### config.mk
export PLATFORM = ihp-sg13g2
export DESIGN_NAME = viterbi_max_select
export DESIGN_NICKNAME = d
export VERILOG_FILES = /design/src/rtl/viterbi_pkg.sv /design/src/rtl/viterbi_max_select_prob_gt.sv /design/src/rtl/viterbi_max_select.sv
export SDC_FILE = /design/constraint.sdc
export NUM_CORES = 1
export LEC_CHECK = 0
export BUFFER_PORTS_ARGS = -buffer_cell sg13g2_buf_2
export CAP_MARGIN = 10
export CORE_MARGIN = 20
export CORE_UTILIZATION = 40
export DETAILED_ROUTE_END_ITERATION = 7
export SETUP_SLACK_MARGIN = 0.2
export SKIP_LAST_GASP = 1
export SYNTH_ARGS = -nofsm -noshare
export SYNTH_HDL_FRONTEND = slang
export SYNTH_SLANG_ARGS = --single-unit
export TNS_END_PERCENT = 20
### constraint.sdc
create_clock -name clk -period 2.9 [get_ports clk]
set_input_delay 0.58 -clock clk [delete_from_list [all_inputs] [get_ports clk]]
set_output_delay 0.58 -clock clk [all_outputs]
set_load 0.02 [all_outputs]
### src/rtl/viterbi_pkg.sv
// viterbi_pkg: shared float width, probability type and max-select state encoding
package viterbi_pkg;
  localparam int FP_W = 32;
  localparam logic [FP_W-1:0] MAG_MASK = 32'h7fff_ffff;
  typedef logic [FP_W-1:0] fp32_t;
  typedef enum logic [1:0] {IDLE, ACCUM, HOLD} state_t;
endpackage

### src/rtl/viterbi_max_select_prob_gt.sv
// prob_gt: unsigned magnitude compare of two float32 probabilities, sign masked
module prob_gt
  import viterbi_pkg::*;
(
  input  fp32_t a,
  input  fp32_t b,
  output logic  gt
);
  assign gt = (a & MAG_MASK) > (b & MAG_MASK);
endmodule

### src/rtl/viterbi_max_select.sv
// viterbi_max_select: keeps the largest probability of each beat group and its beat index
module viterbi_max_select
  import viterbi_pkg::*;
#(
  parameter int N_STATES = 4,
  localparam int IDX_W = (N_STATES > 1) ? $clog2(N_STATES) : 1
) (
  input  logic             clk,
  input  logic             rst,
  input  logic             in_valid,
  output logic             in_ready,
  input  fp32_t            in_prob,
  input  logic             in_last,
  output logic             out_valid,
  input  logic             out_ready,
  output fp32_t            out_prob,
  output logic [IDX_W-1:0] out_idx,
  output logic             out_err
);
  localparam logic [IDX_W:0] N_CNT = (IDX_W + 1)'(N_STATES);
  state_t           state_q, state_d;
  fp32_t            best_q, best_d;
  logic [IDX_W-1:0] idx_q, idx_d;
  logic [IDX_W:0]   cnt_q, cnt_d, cnt_inc;
  logic             err_q, err_d;
  logic             gt, acc, first, close, leave;
  prob_gt u_gt (.a(in_prob), .b(best_q), .gt(gt));
  assign in_ready  = state_q != HOLD;
  assign out_valid = state_q == HOLD;
  assign out_prob  = out_valid ? best_q : '0;
  assign out_idx   = out_valid ? idx_q : '0;
  assign out_err   = out_valid && err_q;
  always_comb begin
    acc     = in_valid && in_ready;
    first   = state_q == IDLE;
    leave   = out_valid && out_ready;
    cnt_inc = first ? (IDX_W + 1)'(1) : cnt_q + 1'b1;
    // a group ends on in_last or when the N_STATES-th beat arrives
    close   = acc && (in_last || cnt_inc == N_CNT);
    state_d = out_valid ? (out_ready ? IDLE : HOLD) : close ? HOLD : acc ? ACCUM : state_q;
    best_d  = leave ? '0 : (acc && (first || gt)) ? (in_prob & MAG_MASK) : best_q;
    idx_d   = leave ? '0 : acc ? (first ? '0 : gt ? cnt_q[IDX_W-1:0] : idx_q) : idx_q;
    cnt_d   = leave ? '0 : acc ? cnt_inc : cnt_q;
    err_d   = leave ? 1'b0 : close ? !in_last : err_q;
  end
  always_ff @(posedge clk) begin
    if (rst) begin
      state_q <= IDLE;
      best_q  <= '0;
      idx_q   <= '0;
      cnt_q   <= '0;
      err_q   <= 1'b0;
    end else begin
      state_q <= state_d;
      best_q  <= best_d;
      idx_q   <= idx_d;
      cnt_q   <= cnt_d;
      err_q   <= err_d;
    end
  end
endmodule

==> impl_metrics.yaml, run 1 <==
cells_and_area:
  nets: 514
  drive_above_1_share_pct: 17.65
  instances_no_fill: 476
  num_antenna_cells: 0
  area.growth.synth_to_final_pct: 16.05
  fillerInstances: 801
drt:
  drtIter0Drc: 92
  ant_nets: 0
  drt-total-wl_um: 10590
  via_count: 2488
  wl_per_cell_um: 22.26
  first_pass_iters: 6
  post-route-drc-count: 0
  via_per_inst: 5.227
clock_tree:
  numCtsBuffers: 9
  root_buffer: "buf_4"
  clock_latency_ns: 0.23
  postCtsHoldBufs: 0
  cts.sinks: 39
  cts_setup_buffers: 0
  clk_pin_slew_ns: 0.04
  cts.path.max_buffers: 2
  htreeDepth: 3
  cts_resized: 0
  cts_tree: "done"
floorplan:
  rows: 29
  core_area_um2: 12580
  ios: 74
  die-area_um2: 24110
  start_util_pct: 42.26
  die_y_um: 155.3
  nWellTaps: 0
  dieWidth_um: 155.3
worst_setup_path:
  startpoint_type: "input port"
  path_max_fanout: 8
  worst_setup_path_end_kind: "register"
  crit_type: "in2reg"
  required_ns: 3.01
  arrival_ns: 2.24
global_route:
  grt_usage_pct: 6.168
  grt_max_degree: 9
  antenna_found_initial: 0
  first_global_vias: 2641
  grt_pass1_wl_um: 16680
  grt_overflow: 0
timing:
  slew-limit-headroom_pct: 85.88
  drv_slew: 0
  fmax_mhz: 469.3
  rsz0062_at_grt: "no"
  fin_crit_sh_pct: 73.48
  setup_viol: 0
  clock_skew_ns: 0.004801
  fin_setup_tns_ns: 0
  min_period_ns: 2.131
  hold_viol_final: 0
  drv_fanout: 0
  worst_pin_slew_ns: 0.3542
yosys:
  avgSynthCellArea_um2: 15.05
  ys_seq_elements: 39
  synth_area_leader_cell: "dfrbpq_1"
  yosys-top-cells-area: "dfrbpq_1 36%, and2_1 13%, mux2_1 11%, nor2_1 4.8%, nor2b_1 3.6%"
  ys_warn_count: 1
  synth_compound_gate_area_share_pct: 7.679
  synth_seq_area_share_pct: 35.95
  ys_types: 31
  syn_area_um2: 5314
  synth.top_cells.by_count: "78 x and2_1, 39 x dfrbpq_1, 35 x nor2_1"
  synthCells: 353
  muxShareOfSynthArea_pct: 11.27
  yosys.area_share.xor_xnor_pct: 4.097
  yosysMostFrequentCell: "and2_1"
  synth_largest_type_area_fraction_pct: 35.95
  synthFlopType: "dfrbpq_1"
  synth_comb_area_leader: "simple AND/OR/NAND/NOR gates"
  synth-simple-area-share_pct: 31.65
placed_design:
  finalWeightedCongestion: 0.5204
  dp_hpwl_um: 8794
  numPortBuffers: 71
  place_inst: 466
hold_path:
  hp-class: "reg2reg"
power:
  p_per_area_nw_per_um2: 213.0
  clkPwrFrac_pct: 18.2
  p_int_mw: 1.034
  pwr-share-comb_pct: 19.8
  power_switching_share_pct: 21.23
  irDropWorstVdd_mv: 1.828
  switchingPower_mw: 0.2789
  leakage_nw: 419.0
  seq_power_share_pct: 61.9
run:
  maxCapViolCount: 0
run_status:
  outcome: "finished, final reports clean"
## power by group through the flow
stage | sequential (mW) | clock (mW) | combinational, mW
2_1_floorplan | 0.814 | 0 | 0.230
3_3_place_gp | 0.822 | 0 | 0.258
3_5_place_dp | 0.823 | 0 | 0.261
4_1_cts | 0.814 | 0.250 | 0.262
5_1_grt | 0.818 | 0.268 | 0.288
6_report | 0.814 | 0.240 | 0.260
## through the flow
stage / area (µm²) / hold slack [ns] / power, mW / worst slack, ns / utilization [%]
final: 6167 / 0.3082 / 1.314 / 0.7692 / 49.04
after global routing: 6167 / 0.3351 / 1.374 / 0.5838 / 49.04
after CTS: 6167 / 0.3120 / 1.326 / 0.7408 / 49.04
after detailed placement: 6031 / 0.3004 / 1.084 / 0.5048 / 47.96
after global placement: 6031 / 0.2814 / 1.079 / 0.5365 / 47.96
after floorplan: 5590 / 0.2634 / 1.044 / 1.147 / -
## per-layer routing
layer	track usage (%)	share of wire (%)	wire length (µm)	vias to the layer above
Metal2	15.59	56	5883	1067
Metal3	9.781	44	4615	26
Metal5	0	0	0	-
Metal1	-	-	-	1395
Metal4	0	0.90	95	0
## cells in the final DEF (no fill, tap or decap), types with 4 or more instances in the layout
master / count
nand4_1: 4
inv_1: 23
o21ai_1: 20
xnor2_1: 7
nand2_1: 6
buf_1: 22
buf_2: 71
buf_4: 9
nor2_1: 35
tiehi: 39
nand2b_1: 20
nor3_1: 7
nor2b_1: 21
a22oi_1: 5
dfrbpq_1: 39
a21oi_1: 5
and2_1: 78
a221oi_1: 7
mux2_1: 33
nor4_1: 4
xor2_1: 8
## kinds of logic after synthesis
family | after synthesis
AND/OR/NAND/NOR | 185
buffers and inverters | 40
AO/OA/AOI/OAI | 39
flip-flops | 39
multiplexers | 33
XOR/XNOR | 15
other | 2
## flip-flops by register name, indices dropped and copies added (netlist names)
name / flops
idx_q: 2
cnt_q: 3
best_q: 31
state_q: 2
err_q: 1
## critical path, cell delays in order
cell     delay, ns
buf_2         0.07
xnor2_1       0.09
nand4_1       0.18
nor3_1        0.21
nand4_1       0.16
nor2_1        0.12
nor2_1        0.05
a22oi_1       0.26
buf_1         0.30
mux2_1        0.21
## cell type report
type / instances / area [µm²] / area share [%]
timing repair buffer: 93 / 803.8 / 13.03
multi-input combinational: 272 / 2907 / 47.13
inverter: 22 / 119.8 / 1.942
clock inverter: 1 / 5.443 / 0.08826
sequential: 39 / 1911 / 30.98
tie: 40 / 290.3 / 4.707
clock buffer: 9 / 130.6 / 2.118
## path summary, 6_finish.rpt
path / startpoint / endpoint / slack (ns) / cells past startpoint
worst min register to register: err_q / err_q / 0.31 / 2
worst max register to register: best_q[12] / best_q[4] / 0.95 / 9
worst min-delay path: err_q / err_q / 0.31 / 2
worst max-delay path: in_prob[12] / best_q[4] / 0.77 / 10
(Power assumes the default switching activity.)
==> run 2, diff against run 1 <==
--- a/config.mk
+++ b/config.mk
@@ -5,6 +5,7 @@
 export SDC_FILE = /design/constraint.sdc
 export NUM_CORES = 1
 export LEC_CHECK = 0
+export ABC_AREA = 1
 export BUFFER_PORTS_ARGS = -buffer_cell sg13g2_buf_2
 export CAP_MARGIN = 10
 export CORE_MARGIN = 20
==> constraint.sdc (replaced) <==
create_clock -name clk -period 2 [get_ports clk]
set_input_delay 0.4 -clock clk [delete_from_list [all_inputs] [get_ports clk]]
set_output_delay 0.4 -clock clk [all_outputs]
set_load 0.02 [all_outputs]
==> impl_metrics.yaml, run 2 <==
yosys:
  synth.top_cells.by_count: "117 x nand2_1, 75 x inv_1, 54 x nor2_1"
  syn_area_um2: 5055
  synth_seq_area_share_pct: 37.80
  yosys-top-cells-area: "dfrbpq_1 38%, nand2_1 17%, inv_1 8.1%, nor2_1 7.8%, nand3_1 6.6%"
  synthCells: 440
  ys_warn_count: 1
  synthFlopType: "dfrbpq_1"
  yosysMostFrequentCell: "nand2_1"
  ys_types: 25
  ys_seq_elements: 39
  synth_area_leader_cell: "dfrbpq_1"
  synth_largest_type_area_fraction_pct: 37.80
  avgSynthCellArea_um2: 11.49
cells_and_area:
  area.growth.synth_to_final_pct: 22.33
  drive_above_1_share_pct: 17.02
  multi_input_area_um2: 2549
  num_antenna_cells: 0
  final-seq-area_um2: 1911
  reg_top3: "best_q x31, cnt_q x3"
  final_common_cell: "nand2_1"
  largest_reg_flops: 31
  fillerInstances: 801
  nets: 608
  final_cell_mix: "117 x nand2_1, 77 x buf_2, 75 x inv_1"
  largest_register: "best_q"
global_route:
  grt_usage_pct: 6.431
  antenna_found_initial: 0
  grt_max_degree: 9
  first_global_vias: 2894
  grt_pass1_wl_um: 17290
  grt_overflow: 0
worst_setup_path:
  reg2regPathDepth: 16
  crit_type: "reg2out"
  r2r_end: "best_q[1]"
  path_max_fanout: 8
  startpoint_type: "register"
  endpoint: "out_prob[7]"
  required_ns: 1.60
  crit_start: "state_q[0]"
  rr_startpoint: "best_q[18]"
  arrival_ns: 1.23
  worst_setup_path_end_kind: "primary output"
  reg2reg_slack_ns: 0.39
placed_design:
  finalWeightedCongestion: 0.5403
  numPortBuffers: 71
  dp_hpwl_um: 8623
drt:
  first_pass_iters: 4
  post-route-drc-count: 0
  drtIter0Drc: 143
  drt-total-wl_um: 10590
  ant_nets: 0
  wl_per_cell_um: 18.57
  via_per_inst: 4.953
  via_count: 2823
power:
  irDropWorstVdd_mv: 4.002
  leakage_nw: 393.6
  p_per_area_nw_per_um2: 302.7
timing:
  rsz0062_at_grt: "yes"
  fin_setup_tns_ns: 0
  fin_crit_sh_pct: 81.55
  hold_viol_final: 0
  drv_slew: 0
  worst_pin_slew_ns: 0.2730
  hold_slack_ns: 0.2983
  min_period_ns: 1.631
  slew-limit-headroom_pct: 89.11
  fmax_mhz: 613.1
  clock_skew_ns: 0.004579
  setup_viol: 0
  drv_fanout: 0
clock_tree:
  clock_latency_ns: 0.23
  htreeDepth: 3
  clk_pin_slew_ns: 0.04
  cts.path.max_buffers: 2
  cts_setup_buffers: 0
  numCtsBuffers: 9
  cts_tree: "done"
  cts.sinks: 39
  root_buffer: "buf_4"
floorplan:
  die_y_um: 152.4
  rows: 29
  die-area_um2: 23230
  dieWidth_um: 152.4
  nWellTaps: 0
  start_util_pct: 41.23
  core_area_um2: 12260
  ios: 74
hold_path:
  hp-class: "in2reg"
run_status:
  outcome: "finished, final reports clean"
run:
  maxCapViolCount: 0
-- run 2: cell count changes in the layout (fill, tap and decap cells not counted), moves of 19 or more --
cell / previous run / this run
nand2_1: 6 / 117
inv_1: 23 / 75
and2_1: 78 / 0
nand3_1: 2 / 37
mux2_1: 33 / 0
nor2_1: 35 / 54
-- run 2: logic make-up after synthesis --
kind of cell / after synthesis / share of synthesized area [%]
simple gates: 263 / 42.29
buf+inv: 95 / 11.49
compound gates: 40 / 7.855
flops: 39 / 37.80
other cells: 2 / 0.2872
xor+xnor: 1 / 0.2872
-- run 2: cell type report --
cell class | instances | area share [%]
inverters | 77 | 6.866
repair buffers | 100 | 14.11
clock buffers | 9 | 2.113
multi-input cells | 304 | 41.23
flip-flops and latches | 39 | 30.90
tie cells | 40 | 4.695
clock inverters | 1 | 0.08803
-- run 2: through the flow --
step / util (%) / cell area (µm²) / cells / setup slack (ns) / power (mW)
floorplan: - / 5331 / 478 / 0.4867 / 1.424
global placement: 49.28 / 6042 / 560 / 0.1123 / 1.529
detailed placement: 49.28 / 6042 / 560 / 0.1008 / 1.535
CTS: 50.39 / 6178 / 570 / 0.2429 / 1.896
global route: 50.44 / 6183 / 570 / 0.1492 / 1.975
finish: 50.44 / 6183 / 570 / 0.3690 / 1.872
-- run 2: worst min-delay path by stage --
stage,to,from,depth (start not counted),slack [ns]
after floorplan,cnt_q[2],cnt_q[2],2,0.28
after global placement,cnt_q[2],cnt_q[2],2,0.29
after detailed placement,cnt_q[2],cnt_q[2],2,0.29
after CTS,state_q[1],rst,2,0.28
after global routing,state_q[0],rst,2,0.28
final,state_q[1],rst,2,0.30
-- run 2: report_power, final --
group	total (mW)	switching (mW)	internal (mW)
clock network	0.350	0.183	0.167
logic	0.368	0.213	0.154
registers	1.15	0.0192	1.13
-- run 2: what timing repair did --
| action | in CTS | in global routing |
|---|---|---|
| hold buffers | 0 | 0 |
| hold endpoints to repair | 0 | 0 |
| gates resized for setup | 0 | 3 |
| setup endpoints to repair | 0 | 44 |
-- run 2: metal layers --
layer	GRT usage [%]	wire length [µm]	vias up
Metal5	0	17	-
Metal4	0	170	2
Metal3	10.07	4624	28
Metal2	16.40	5772	1193
Metal1	-	-	1600
-- run 2: critical path, stage by stage (launching register included) --
cell and delay (ns):
dfrbpq_1 0.24, nor2_1 0.20, inv_2 0.16, buf_1 0.18
nor2_1 0.10, buf_2 0.12
